File: src/rtl/sha_round_sequencer_if.sv
// Control/status bundle between the SHA top FSM and the round sequencer.
// Master side issues start/stall/abort/clr_blk; slave side reports round state.
// Widths follow the sequencer's round-index and block-counter parameters.
interface sha_round_sequencer_if #(
    parameter int CNT_W = 7,
    parameter int BLK_W = 8
);
    logic             start;
    logic             stall;
    logic             abort;
    logic             clr_blk;
    logic [CNT_W-1:0] j;
    logic             round_vld;
    logic             first_round;
    logic             last_round;
    logic             sched_sel;
    logic             busy;
    logic             done;
    logic [BLK_W-1:0] blk_cnt;
    logic             blk_ovf;

    modport master (
        output start, stall, abort, clr_blk,
        input  j, round_vld, first_round, last_round, sched_sel,
               busy, done, blk_cnt, blk_ovf
    );

    modport slave (
        input  start, stall, abort, clr_blk,
        output j, round_vld, first_round, last_round, sched_sel,
               busy, done, blk_cnt, blk_ovf
    );
endinterface

File: src/rtl/sha_round_sequencer.sv
// Round sequencer for the SHA compression datapath: round index, phase flags, block count.
// Latency: start -> first round next cycle; done ROUNDS+1 cycles after start acceptance.
// Backpressure: stall freezes the round index in RUN; abort returns to IDLE from any state.
module sha_round_sequencer #(
    parameter int CNT_W       = 7,
    parameter int ROUNDS      = 64,
    parameter int SCHED_SPLIT = 16,
    parameter int BLK_W       = 8
) (
    input  logic                   i_clk,
    input  logic                   i_rst,
    sha_round_sequencer_if.slave   sif
);

    typedef enum logic [1:0] {
        ST_IDLE = 2'd0,
        ST_RUN  = 2'd1,
        ST_DONE = 2'd2
    } state_t;

    // Index of the final round; the compare is done at CNT_W bits.
    localparam logic [CNT_W-1:0] LAST_J  = CNT_W'(ROUNDS - 1);
    // One extra bit so SCHED_SPLIT == 2**CNT_W is still representable.
    localparam logic [CNT_W:0]   SPLIT_X = (CNT_W + 1)'(SCHED_SPLIT);

    state_t           state_q, state_d;
    logic [CNT_W-1:0] j_q, j_d;
    logic [BLK_W-1:0] blk_cnt_q, blk_cnt_d;
    logic             blk_ovf_q, blk_ovf_d;

    logic             in_run;
    logic             blk_inc;

    assign in_run = (state_q == ST_RUN);

    // State, round index and block counter registers.
    always_ff @(posedge i_clk or negedge i_rst) begin
        if (!i_rst) begin
            state_q   <= ST_IDLE;
            j_q       <= '0;
            blk_cnt_q <= '0;
            blk_ovf_q <= 1'b0;
        end else begin
            state_q   <= state_d;
            j_q       <= j_d;
            blk_cnt_q <= blk_cnt_d;
            blk_ovf_q <= blk_ovf_d;
        end
    end

    // Next state and round index; abort overrides every other transition.
    always_comb begin
        state_d = state_q;
        j_d     = j_q;
        unique case (state_q)
            ST_IDLE: begin
                j_d = '0;
                if (sif.start) begin
                    state_d = ST_RUN;
                end
            end
            ST_RUN: begin
                if (!sif.stall) begin
                    if (j_q == LAST_J) begin
                        state_d = ST_DONE;
                        j_d     = '0;
                    end else begin
                        j_d = j_q + CNT_W'(1);
                    end
                end
            end
            ST_DONE: begin
                state_d = ST_IDLE;
                j_d     = '0;
            end
            default: begin
                state_d = ST_IDLE;
                j_d     = '0;
            end
        endcase
        if (sif.abort) begin
            state_d = ST_IDLE;
            j_d     = '0;
        end
    end

    // Completed-block counter; the increment leaves DONE unless aborted, clear wins.
    assign blk_inc = (state_q == ST_DONE) && !sif.abort;

    always_comb begin
        blk_cnt_d = blk_cnt_q;
        blk_ovf_d = blk_ovf_q;
        if (sif.clr_blk) begin
            blk_cnt_d = '0;
            blk_ovf_d = 1'b0;
        end else if (blk_inc) begin
            blk_cnt_d = blk_cnt_q + BLK_W'(1);
            if (blk_cnt_q == {BLK_W{1'b1}}) begin
                blk_ovf_d = 1'b1;
            end
        end
    end

    // Outputs decode registered state only, so no input reaches an output combinationally.
    assign sif.j           = j_q;
    assign sif.round_vld   = in_run;
    assign sif.first_round = in_run && (j_q == '0);
    assign sif.last_round  = in_run && (j_q == LAST_J);
    assign sif.sched_sel   = in_run && ({1'b0, j_q} < SPLIT_X);
    assign sif.busy        = (state_q != ST_IDLE);
    assign sif.done        = (state_q == ST_DONE);
    assign sif.blk_cnt     = blk_cnt_q;
    assign sif.blk_ovf     = blk_ovf_q;

endmodule

File: src/flat_wrapper.sv
// flat-port wrapper written by rule: the top's interface ports become plain ports
module sha_round_sequencer_flat 
#(
    parameter int CNT_W       = 7,
    parameter int ROUNDS      = 64,
    parameter int SCHED_SPLIT = 16,
    parameter int BLK_W       = 8
)
  (i_clk, i_rst, sif_start, sif_stall, sif_abort, sif_clr_blk, sif_j, sif_round_vld, sif_first_round, sif_last_round, sif_sched_sel, sif_busy, sif_done, sif_blk_cnt, sif_blk_ovf);
  sha_round_sequencer_if #(.CNT_W(CNT_W), .BLK_W(BLK_W)) sif_i ();
  input  logic i_clk;
  input  logic i_rst;
  input wire logic [$bits(sif_i.start)-1:0] sif_start;
  input wire logic [$bits(sif_i.stall)-1:0] sif_stall;
  input wire logic [$bits(sif_i.abort)-1:0] sif_abort;
  input wire logic [$bits(sif_i.clr_blk)-1:0] sif_clr_blk;
  output wire logic [$bits(sif_i.j)-1:0] sif_j;
  output wire logic [$bits(sif_i.round_vld)-1:0] sif_round_vld;
  output wire logic [$bits(sif_i.first_round)-1:0] sif_first_round;
  output wire logic [$bits(sif_i.last_round)-1:0] sif_last_round;
  output wire logic [$bits(sif_i.sched_sel)-1:0] sif_sched_sel;
  output wire logic [$bits(sif_i.busy)-1:0] sif_busy;
  output wire logic [$bits(sif_i.done)-1:0] sif_done;
  output wire logic [$bits(sif_i.blk_cnt)-1:0] sif_blk_cnt;
  output wire logic [$bits(sif_i.blk_ovf)-1:0] sif_blk_ovf;
  assign sif_i.start = sif_start;
  assign sif_i.stall = sif_stall;
  assign sif_i.abort = sif_abort;
  assign sif_i.clr_blk = sif_clr_blk;
  assign sif_j = sif_i.j;
  assign sif_round_vld = sif_i.round_vld;
  assign sif_first_round = sif_i.first_round;
  assign sif_last_round = sif_i.last_round;
  assign sif_sched_sel = sif_i.sched_sel;
  assign sif_busy = sif_i.busy;
  assign sif_done = sif_i.done;
  assign sif_blk_cnt = sif_i.blk_cnt;
  assign sif_blk_ovf = sif_i.blk_ovf;
  sha_round_sequencer #(.CNT_W(CNT_W), .ROUNDS(ROUNDS), .SCHED_SPLIT(SCHED_SPLIT), .BLK_W(BLK_W)) u_core (.i_clk(i_clk), .i_rst(i_rst), .sif(sif_i));
endmodule
File: config.mk
export PLATFORM = asap7
export DESIGN_NAME = sha_round_sequencer_flat
export DESIGN_NICKNAME = d
export VERILOG_FILES = /design/src/rtl/sha_round_sequencer_if.sv /design/src/rtl/sha_round_sequencer.sv /design/src/flat_wrapper.sv
export SDC_FILE = /design/constraint.sdc
export NUM_CORES = 1
export LEC_CHECK = 0
export ABC_AREA = 1
export BUFFER_PORTS_ARGS = -buffer_cell BUFx2_ASAP7_75t_R
export CAP_MARGIN = 30
export CELL_PAD_IN_SITES_DETAIL_PLACEMENT = 0
export CELL_PAD_IN_SITES_GLOBAL_PLACEMENT = 1
export CORE_MARGIN = 2.5
export CORE_UTILIZATION = 45
export CORNER = TC
export DETAILED_ROUTE_END_ITERATION = 10
export PLACE_DENSITY = 0.87
export SYNTH_ARGS = -nofsm -noshare
export SYNTH_HDL_FRONTEND = slang
export SYNTH_SLANG_ARGS = --single-unit
export TNS_END_PERCENT = 50
File: constraint.sdc
# times in ps, capacitances in fF
create_clock -name i_clk -period 660 [get_ports i_clk]
set_clock_uncertainty 10 [all_clocks]
set_input_delay 165 -clock i_clk [delete_from_list [all_inputs] [get_ports i_clk]]
set_output_delay 165 -clock i_clk [all_outputs]
set_load 5 [all_outputs]
# Word-level counts from Yosys, hierarchy flattened
# Cells that the tools add are included.
dict set report classes {
  reduce_logical 12
  eq_ne 7
  order_cmp 1
  addsub 2
  shift 0
  mul 0
  bitwise 0
  n_mux 14
  div 0
}
# op n
set op_table {}
lappend op_table {{7-bit two-way mux} 4}
lappend op_table {{8-bit two-way mux} 2}
lappend op_table {{3-bit != test (second input constant)} 3}
lappend op_table {{8-bit by 1-bit adder with 8-bit output (second input constant)} 1}
lappend op_table {{8-bit equality test (second input constant)} 1}
lappend op_table {{2-bit two-way mux} 4}
lappend op_table {{7-bit by 1-bit adder with 7-bit output (second input constant)} 1}
lappend op_table {{7-bit by 6-bit equality test with 1-bit output (second input constant)} 1}
lappend op_table {{7-bit logical NOT} 1}
lappend op_table {{7-bit by 5-bit less-than comparator with 1-bit output (second input constant)} 1}
lappend op_table {{2-bit nonzero test} 3}
lappend op_table {{1-bit logical AND} 4}
lappend op_table {{2-bit case mux with 2 select lines} 1}
lappend op_table {{1-bit two-way mux} 3}
lappend op_table {{3-bit AND reduction} 1}
lappend op_table {{2-bit by 1-bit equality test with 1-bit output (second input constant)} 1}
lappend op_table {{2-bit equality test (second input constant)} 1}
lappend op_table {{2-bit logical NOT} 1}
lappend op_table {{2-bit AND reduction} 1}
lappend op_table {{1-bit logical NOT} 1}
dict set report totals {
  latch_bits 0
  out_inout_bits 22
  ff_bits 18
  mem_bits_rw 0
  in_bits 6
  wordCells 40
  romBits 0
  n_memories 0
}

# Logic depth before layout (Yosys ltp)
# Gate-level depths: netlist (run 1).
dict set report depth {
  ltp_word 5
  ltp_mapped 7
  depth_no_buf 7
}

# Worst setup path after synthesis (run 1)
# OpenSTA, ideal clock, no wires.
dict set report synth_path {
  path_kind {register to output}
  from {register u_core.state_q[1]}
  to {output port sif_first_round}
  arrival_time_ps 209.0
  path_buffers 0
  required_ps 485.0
  setup_slack_ps 276.0
  stages_incl_launch_ff 5
  cell_sequence {DFFASRHQNx1 INVx4 NOR2x2 AND4x2 AND2x2}
}
dict set report synth_between {
  elab_chain_len 2
}
# element line
set synth_rtl {}
lappend synth_rtl {{from (decl)} sha_round_sequencer.sv:26} ;# state_t state_q, state_d;
lappend synth_rtl {{from (signal assigned)} sha_round_sequencer.sv:44} ;# state_q <= state_d;
lappend synth_rtl {{2-bit by 1-bit equality test with 1-bit output} sha_round_sequencer.sv:34} ;# assign in_run = (state_q == ST_RUN);
lappend synth_rtl {{via sif_round_vld} flat_wrapper.sv:18} ;# output wire logic [$bits(sif_i.round_vld)-1:0] sif_round_vld;
lappend synth_rtl {{1-bit logical AND} sha_round_sequencer.sv:107} ;# assign sif.first_round = in_run && (j_q == '0);
lappend synth_rtl {{to (decl)} flat_wrapper.sv:19} ;# output wire logic [$bits(sif_i.first_round)-1:0] sif_first_round;
# The timed path passes the listed nets, and every way through them passes these cells.

# Worst setup path in the final report (run 1)
dict set report layout_path {
  from {register u_core.state_q[1]}
  to {output port sif_first_round}
}
dict set report layout_between {
  elab_chain_len 2
}
# element line
set layout_rtl {}
lappend layout_rtl {{2-bit by 1-bit equality test with 1-bit output} sha_round_sequencer.sv:34}
lappend layout_rtl {{1-bit logical AND} sha_round_sequencer.sv:107}
# No other way between the ends.

==> results of run 1 <==
## layout make-up
class,count,area (µm²)
fillers,213,13.0
multi-input cells,81,8.30
flip-flops and latches,18,6.82
repair buffers,27,1.97
well taps,42,1.22
inverters,24,1.14
tie cells,18,0.787
clock buffers,4,0.394
## worst max-delay path: cells and delay by family, from the launching register on
kind,cells,cell delay [ps]
flip-flops,1,88
AND/OR/NAND/NOR,3,78
buffers and inverters,2,43
## registers in the layout (all words and copies together) (netlist names)
register            count
u_core.sif.blk_cnt      8
u_core.sif.j            7
u_core.state_q          2
u_core.sif.blk_ovf      1
## power breakdown
group / internal, µW / switching [µW]
clock: 9.77 / 10.4
sequential: 20.2 / 2.57
combinational: 9.10 / 18.4
## cells by family after synthesis
| group | Yosys count | share of synthesized area [%] |
|---|---|---|
| buf+inv | 24 | 6.98 |
| flops | 18 | 41.9 |
| compound gates | 17 | 11.5 |
| other cells | 1 | 0.268 |
| xor+xnor | 1 | 0.984 |
| simple gates | 63 | 38.4 |
## path summary, 6_finish.rpt
check,start,cells past startpoint,slack (ps),end
min,u_core.sif.blk_cnt[7],1,48,u_core.sif.blk_cnt[7]
max,u_core.state_q[1],5,229,sif_first_round
min in group asynchronous,i_rst,1,114,u_core.sif.blk_ovf
max reg2reg,u_core.state_q[0],5,402,u_core.sif.blk_cnt[6]
min reg2reg,u_core.sif.blk_cnt[7],1,48,u_core.sif.blk_cnt[7]
max in group asynchronous,i_rst,1,504,u_core.sif.j[5]
## routing by layer
layer  vias up  routed length, µm
M7           -                  0
M2         636                112
M4          15                 39
M5           0                 14
M1         463                  -
M3          56                165
M6           0                  0
## Yosys cell counts, types with 2 or more instances
| library cell | instances |
|---|---|
| AND2x2 | 7 |
| AND3x1 | 8 |
| AO21x1 | 4 |
| AOI21x1 | 5 |
| DFFASRHQNx1 | 18 |
| INVx1 | 22 |
| INVx4 | 2 |
| NAND2x1 | 18 |
| NAND3x1 | 3 |
| NOR2x1 | 14 |
| NOR2x2 | 3 |
| NOR3x1 | 3 |
| OA21x2 | 3 |
| OAI21x1 | 4 |
| OR3x1 | 3 |
## metrics by stage
step           std cells  setup slack (ps)  util, %  cell area, µm²
2_1_floorplan        141               276        -            17.0
3_3_place_gp         210               287     60.1            20.2
3_5_place_dp         210               284     60.1            20.2
4_1_cts              214               228     61.3            20.6
5_1_grt              214               220     61.3            20.6
6_report             214               229     61.3            20.6
==> flow_summary.yaml, run 1 <==
outcome:
  status: "finished, final reports clean"
layout:
  layout_commonest_cell: "BUFx2"
  layout_common_cells: "30 x BUFx2, 22 x INVx1, 18 x NAND2x1, 18 x DFFASRHQNx1, 18 x TIEHIx1"
  area_delta_synth_final_pct: 26.6
  drive_above_1_share_pct: 29.1
  nets: 179
  antennaDiodeCount: 0
global_route:
  grt_pass1_vias: 1186
  track_usage_pct: 3.47
  gr-usage-m4_pct: 2.38
  grt.m3_usage_pct: 7.04
  grt_pass1_wl_um: 548
  top_usage_layer: "M3"
  grt_use_m2_pct: 6.46
  grt_max_degree: 19
  gr-total-overflow: 0
cts:
  cts_root_buf: "BUFx2"
  insertion_delay_ps: 45
  post-cts-setup-buffer-count: 0
  tritoncts: "built"
  cts_hold_buf: 0
  cts_buffer_depth: 2
  clkTransAtPathRegs_ps: 33
  cts_buffers: 3
  htreeDepth: 1
  clock_sinks: 18
  cts_resized: 0
synthesis:
  synth_top_area_cell: "DFFASRHQNx1"
  ys.flop_type: "DFFASRHQNx1"
  mappedNetlistArea_um2: 16.3
  ys_ff_latch: 18
  synth.area.top_cells: "DFFASRHQNx1 42%, NAND2x1 9.7%, NOR2x1 7.5%"
  ys_types: 22
  ys_seq_area_share_pct: 41.9
  synth_top_area_share_pct: 41.9
  avgSynthCellArea_um2: 0.131
  synth_warnings: 1
  syn_inst: 124
  async_flop_share_pct: 100
sta:
  worst_pin_slew_ps: 82.4
  setup_tns_ps: 0
  rsz0062_at_grt: "false"
  final_max_slew_viol_count: 0
  hold_viol: 0
  timing.fmax_mhz: 2320
  slew_headroom_pct: 74.3
  finalCriticalPeriod_ps: 431
  finalCritPeriodShare_pct: 65.4
  finalSetupViolCount: 0
  holdWs_ps: 48.2
floorplan:
  dieArea_um2: 121
  fp.dieW_um: 11.0
  chipHeight_um: 11.0
  rows: 21
  core-area_um2: 33.7
  io_pins: 28
  initial_core_util_pct: 48.4
setup_path:
  crit_path_top_delay_cell: "DFFASRHQNx1"
  cp_max_fo: 4
  crit_type: "register to primary output"
  crit_chain: "INVx4 -> NOR2x2 -> AND4x2 -> AND2x2 -> BUFx2"
  cpPeakStageDelay_ps: 88
  end_kind: "primary output"
  start_kind: "register"
  critPathRequiredTime_ps: 485
  worstPathArrival_ps: 256
flow_run:
  cap_violations: 0
routing:
  vias: 1170
  drtIter0Drc: 24
  route.detailed.drc: 0
  vias_per_cell: 5.47
  wl_um: 330
  first_pass_iters: 2
  antenna_left: 0
  wl_per_cell_um: 1.54
power:
  p_total_uw: 70.5
  vdd_ir_drop_max_v: 0.000878
  p_leak_uw: 0.0143
  p_per_area_nw_per_um2: 3420
worst_hold_path:
  min_path_type: "register to register"
place:
  dp_hpwl_um: 278
  port_buffers: 27
  finalWeightedCongestion: 0.492
No activity file was read; power rests on OpenSTA's default activity.
==> run 2, diff against run 1 <==
ABC_AREA = 0   (was 1)
CORE_UTILIZATION = 37   (was 45)
PLACE_DENSITY = 0.78   (was 0.87)
clock period = 350 ps   (was 660 ps; I/O delays follow)
==> flow_summary.yaml, run 2 <==
power:
  p_switching_uw: 31.5
  vdd_ir_drop_max_v: 0.00197
  p_int_uw: 59.5
  p_comb_share_pct: 19.8
  p_clk_share_pct: 42.4
  p_leak_uw: 0.0151
  pwr-share-seq_pct: 37.7
  swShare_pct: 34.6
  p_total_uw: 91.0
  p_per_area_nw_per_um2: 4770
setup_path:
  cp_max_fo: 2
  r2r-end: "u_core.sif.j[5]"
  start_kind: "register"
  reg2reg_depth: 5
  crit_path_top_delay_cell: "DFFASRHQNx1"
  end_kind: "primary output"
  cpPeakStageDelay_ps: 70
  crit_chain: "INVx2 -> AND2x4 -> AND4x1 -> AND5x1 -> BUFx3"
  crit_type: "register to primary output"
  worstPathArrival_ps: 249
  critPathRequiredTime_ps: 253
  rr_startpoint: "u_core.sif.j[2]"
  rrSetupSlack_ps: 93
layout:
  largest_reg_flops: 8
  drive_above_1_share_pct: 38.0
  antennaDiodeCount: 0
  nets: 165
  final_cells: 200
  fill_cells: 212
  layout_common_cells: "29 x BUFx2, 21 x INVx1, 18 x DFFASRHQNx1, 18 x TIEHIx1, 13 x BUFx3"
  area_delta_synth_final_pct: 37.7
  layout_commonest_cell: "BUFx2"
global_route:
  grt_pass1_vias: 1023
  track_usage_pct: 3.09
  grt_pass1_wl_um: 488
  gr-total-overflow: 0
  grt_max_degree: 19
flow_run:
  cap_violations: 0
synthesis:
  avgSynthCellArea_um2: 0.139
  ys_seq_area_share_pct: 49.3
  yosys-top-cells-count: "21 x INVx1, 18 x DFFASRHQNx1, 9 x AND3x1"
  ys_types: 23
  synth_most_common_cell: "INVx1"
  syn_inst: 100
  synth_warnings: 1
  synth.area.top_cells: "DFFASRHQNx1 49%, INVx1 6.6%, AND3x1 5.7%"
  ys_ff_latch: 18
  async_flop_share_pct: 100
  mappedNetlistArea_um2: 13.9
  synth_top_area_cell: "DFFASRHQNx1"
  synth_top_area_share_pct: 49.3
  ys.flop_type: "DFFASRHQNx1"
sta:
  worst_pin_slew_ps: 80.6
  slew_headroom_pct: 74.8
  setup_tns_ps: 0
  hold_viol: 0
  finalCriticalPeriod_ps: 347
  rsz0062_at_grt: "true"
  final_max_slew_viol_count: 0
  timing.fmax_mhz: 2880
  finalSetupViolCount: 0
  finalCritPeriodShare_pct: 99.1
  layout_setup_ws_ps: 3.27
routing:
  antenna_left: 0
  route.detailed.drc: 0
  wl_per_cell_um: 1.59
  vias: 1120
  wl_m4_um: 48
  wl_um: 317
  first_pass_iters: 2
  drtIter0Drc: 34
  routed.top_layer: "M5"
  wl_m2_um: 108
  vias_per_cell: 5.60
  route.m3.wl_um: 148
worst_hold_path:
  min_path_type: "input pin to asynchronous set/reset pin"
cts:
  cts_hold_buf: 0
  tritoncts: "built"
  cts_buffers: 3
  cts_root_buf: "BUFx2"
  htreeDepth: 1
  cts_buffer_depth: 2
  insertion_delay_ps: 46
  clkTransAtPathRegs_ps: 34
  clock_sinks: 18
outcome:
  status: "finished, final reports clean"
floorplan:
  core-area_um2: 34.3
  rows: 21
  dieArea_um2: 124
  io_pins: 28
  initial_core_util_pct: 40.4
  chipHeight_um: 11.1
  fp.dieW_um: 11.1
place:
  port_buffers: 27
  dp_hpwl_um: 242
  finalWeightedCongestion: 0.495
  dp.cells: 187
  dp_slack_ps: 44.1
## run 2: power by group through the flow
stage,clock network (µW),registers (µW),logic [µW]
2_1_floorplan,0,36.1,9.30
3_3_place_gp,0,35.9,15.6
3_5_place_dp,0,35.9,15.5
4_1_cts,38.5,34.4,18.2
5_1_grt,40.8,34.4,19.0
6_report,38.6,34.4,18.0
## run 2: worst max-delay path by stage
stage | slack [ps] | start | to | cells past startpoint
finish | 3 | u_core.state_q[0] | sif_first_round | 5
detailed placement | 44 | u_core.state_q[0] | sif_first_round | 5
global placement | 46 | u_core.state_q[0] | sif_first_round | 5
global route | -4 | u_core.state_q[0] | sif_first_round | 5
floorplan | 11 | u_core.state_q[0] | sif_first_round | 4
CTS | 0.8 | u_core.sif.j[1] | sif_last_round | 4
## run 2: cell type report
type	count	area [µm²]	area share [%]
Sequential cell	18	6.82	35.8
Timing Repair Buffer	39	3.03	15.9
Tap cell	42	1.22	6.42
Clock buffer	4	0.394	2.06
Inverter	22	0.977	5.12
Tie cell	18	0.787	4.13
Multi-Input combinational cell	57	5.83	30.6
## run 2: cells by family (layout without fill, tap and decap cells)
logic type	count (synthesis)	in the layout	share of synthesized area, %
compound gates	12	12	9.05
xor+xnor	4	4	4.63
buf+inv	24	65	8.74
flops	18	18	49.3
other cells	1	18	0.316
simple gates	41	41	28.0
## run 2: stage by stage
stage,area [µm²],hold slack (ps),utilization [%]
4_1_cts,18.8,32.7,54.8
3_5_place_dp,17.8,48.3,52.0
6_report,19.1,32.0,55.6
2_1_floorplan,14.6,45.7,-
3_3_place_gp,17.8,47.7,52.0
5_1_grt,19.1,30.0,55.6
## run 2: routing by layer
layer	track usage, %	vias up
M7	0	-
M3	5.79	63
M1	-	432
M2	5.80	610
M4	2.56	15
M5	1.09	0
M6	0	0
## run 2: worst max-delay path, delay by kind of cell, from the launching register on
kind	cells	cell delay [ps]
AND/OR/NAND/NOR	3	92
buffers and inverters	2	39
flip-flops	1	70
## run 2: timing repair
| item | CTS | global route |
|---|---|---|
| setup buffers | 6 | 3 |
| gates cloned | 0 | 0 |
| resized for setup | 2 | 0 |
| pin swaps | 3 | 0 |
| setup endpoints to repair | 2 | 2 |
==> run 3, diff against run 2 <==
BUFFER_PORTS_ARGS = -buffer_cell BUFx4_ASAP7_75t_R   (was -buffer_cell BUFx2_ASAP7_75t_R)
MAX_ROUTING_LAYER = M5   (was unset)
==> flow_summary.yaml, run 3 (synthesized netlist as in run 2, its figures left out) <==
outcome:
  status: "finished, final reports clean"
place:
  finalWeightedCongestion: 0.535
  dpl_cell_area_um2: 18.6
  dp_hpwl_um: 248
  dp_slack_ps: 42.4
  port_buffers: 27
floorplan:
  dieArea_um2: 124
  io_pins: 28
  rows: 21
  fp.dieW_um: 11.1
  core-area_um2: 34.3
  initial_core_util_pct: 40.4
  chipHeight_um: 11.1
layout:
  antennaDiodeCount: 0
  stdcell_area_um2: 19.6
  multi_input_area_um2: 5.83
  fill_cells: 206
  utilization_pct: 57.0
  layout_common_cells: "25 x BUFx4, 21 x INVx1, 18 x DFFASRHQNx1, 18 x TIEHIx1, 9 x AND3x1"
  area_delta_synth_final_pct: 41.2
  drive_above_1_share_pct: 36.4
  layout_commonest_cell: "BUFx4"
  register_area_um2: 6.82
  nets: 161
  largest_reg_flops: 8
sta:
  holdWs_ps: 30.2
  rsz0062_at_grt: "true"
  finalCriticalPeriod_ps: 349
  final_max_slew_viol_count: 0
  hold_viol: 0
  timing.fmax_mhz: 2870
  layout_setup_ws_ps: 1.41
  finalCritPeriodShare_pct: 99.6
  worst_pin_slew_ps: 65.7
  slew_headroom_pct: 79.5
  finalSetupViolCount: 0
setup_path:
  crit_type: "register to primary output"
  reg2reg_depth: 6
  rr_startpoint: "u_core.state_q[0]"
  start_kind: "register"
  end_kind: "primary output"
  rrSetupSlack_ps: 93
  r2r-end: "u_core.sif.blk_cnt[2]"
  critPathRequiredTime_ps: 253
  worstPathArrival_ps: 251
  cp_max_fo: 3
cts:
  clkTransAtPathRegs_ps: 33
  tritoncts: "built"
  insertion_delay_ps: 46
  cts_buffers: 3
  clock_sinks: 18
  cts_hold_buf: 0
  cts_root_buf: "BUFx2"
  htreeDepth: 1
  cts_buffer_depth: 2
power:
  p_switching_uw: 31.1
  p_comb_share_pct: 21.2
  p_per_area_nw_per_um2: 4710
  pwr-share-seq_pct: 37.4
  p_leak_uw: 0.0167
  vdd_ir_drop_max_v: 0.00146
  swShare_pct: 33.8
  p_clk_share_pct: 41.4
  p_int_uw: 60.9
routing:
  wl_um: 318
  drtIter0Drc: 22
  route.detailed.drc: 0
  antenna_left: 0
  wl_per_cell_um: 1.62
  vias_per_cell: 5.50
  vias: 1078
  first_pass_iters: 2
flow_run:
  cap_violations: 0
global_route:
  grt_max_degree: 19
  gr-total-overflow: 0
  track_usage_pct: 4.10
  grt_pass1_wl_um: 503
  grt_pass1_vias: 1015
worst_hold_path:
  min_path_type: "input pin to asynchronous set/reset pin"
## run 3: cell count changes in the layout (fill, tap and decap cells not counted), sizes merged
| cell | delta |
|---|---|
| BUF | -4 |
## run 3: power by group through the flow
stage | sequential [µW] | combinational, µW | clock [µW]
6_report | 34.4 | 19.5 | 38.1
5_1_grt | 34.4 | 20.5 | 40.0
4_1_cts | 34.4 | 19.3 | 38.4
3_5_place_dp | 35.9 | 17.2 | 0
3_3_place_gp | 35.9 | 17.3 | 0
2_1_floorplan | 36.1 | 9.30 | 0
## run 3: stage by stage
step	power [µW]	cells	TNS, ps
final	92.0	196	0
after global routing	94.9	196	-5.03
after CTS	92.1	195	0
after detailed placement	53.1	187	0
after global placement	53.1	187	0
after floorplan	45.4	117	0
## run 3: critical path, stage by stage, from the launching register on
cell and delay [ps]:
DFFASRHQNx1 70, INVx2 14, AND2x4 21, AND4x1 33
AND5x1 44, BUFx6f 22
## run 3: worst max-delay path by stage
stage                     slack (ps)         endpoint               from
after global routing              -3  sif_first_round  u_core.state_q[0]
after detailed placement          42  sif_first_round  u_core.state_q[0]
after global placement            44  sif_first_round  u_core.state_q[0]
final                              1  sif_first_round  u_core.state_q[0]
after CTS                        0.2  sif_first_round  u_core.state_q[0]
after floorplan                   11  sif_first_round  u_core.state_q[0]
## run 3: per-layer routing
layer  wire length, µm  vias up  track usage, %
M3                 148       48            5.79
M7                   0        -               -
M4                  40       12            2.37
M6                   0        0               -
M2                 120      594            6.36
M1                   -      424               -
M5                   8        0           0.961
## run 3: timing repair
item	CTS	global route
resized for setup	3	1
hold endpoints to repair	0	0
pin swaps	2	2
gates cloned	0	0
setup buffers	4	1
endpoints found under the setup margin	2	2
## run 3: cell type report
cell class	instances	share of cell area, %
Tie cell	18	4.03
Inverter	22	5.00
Multi-Input combinational cell	57	29.8
Clock buffer	4	2.01
Timing Repair Buffer	35	18.0
Tap cell	42	6.26
Sequential cell	18	34.9
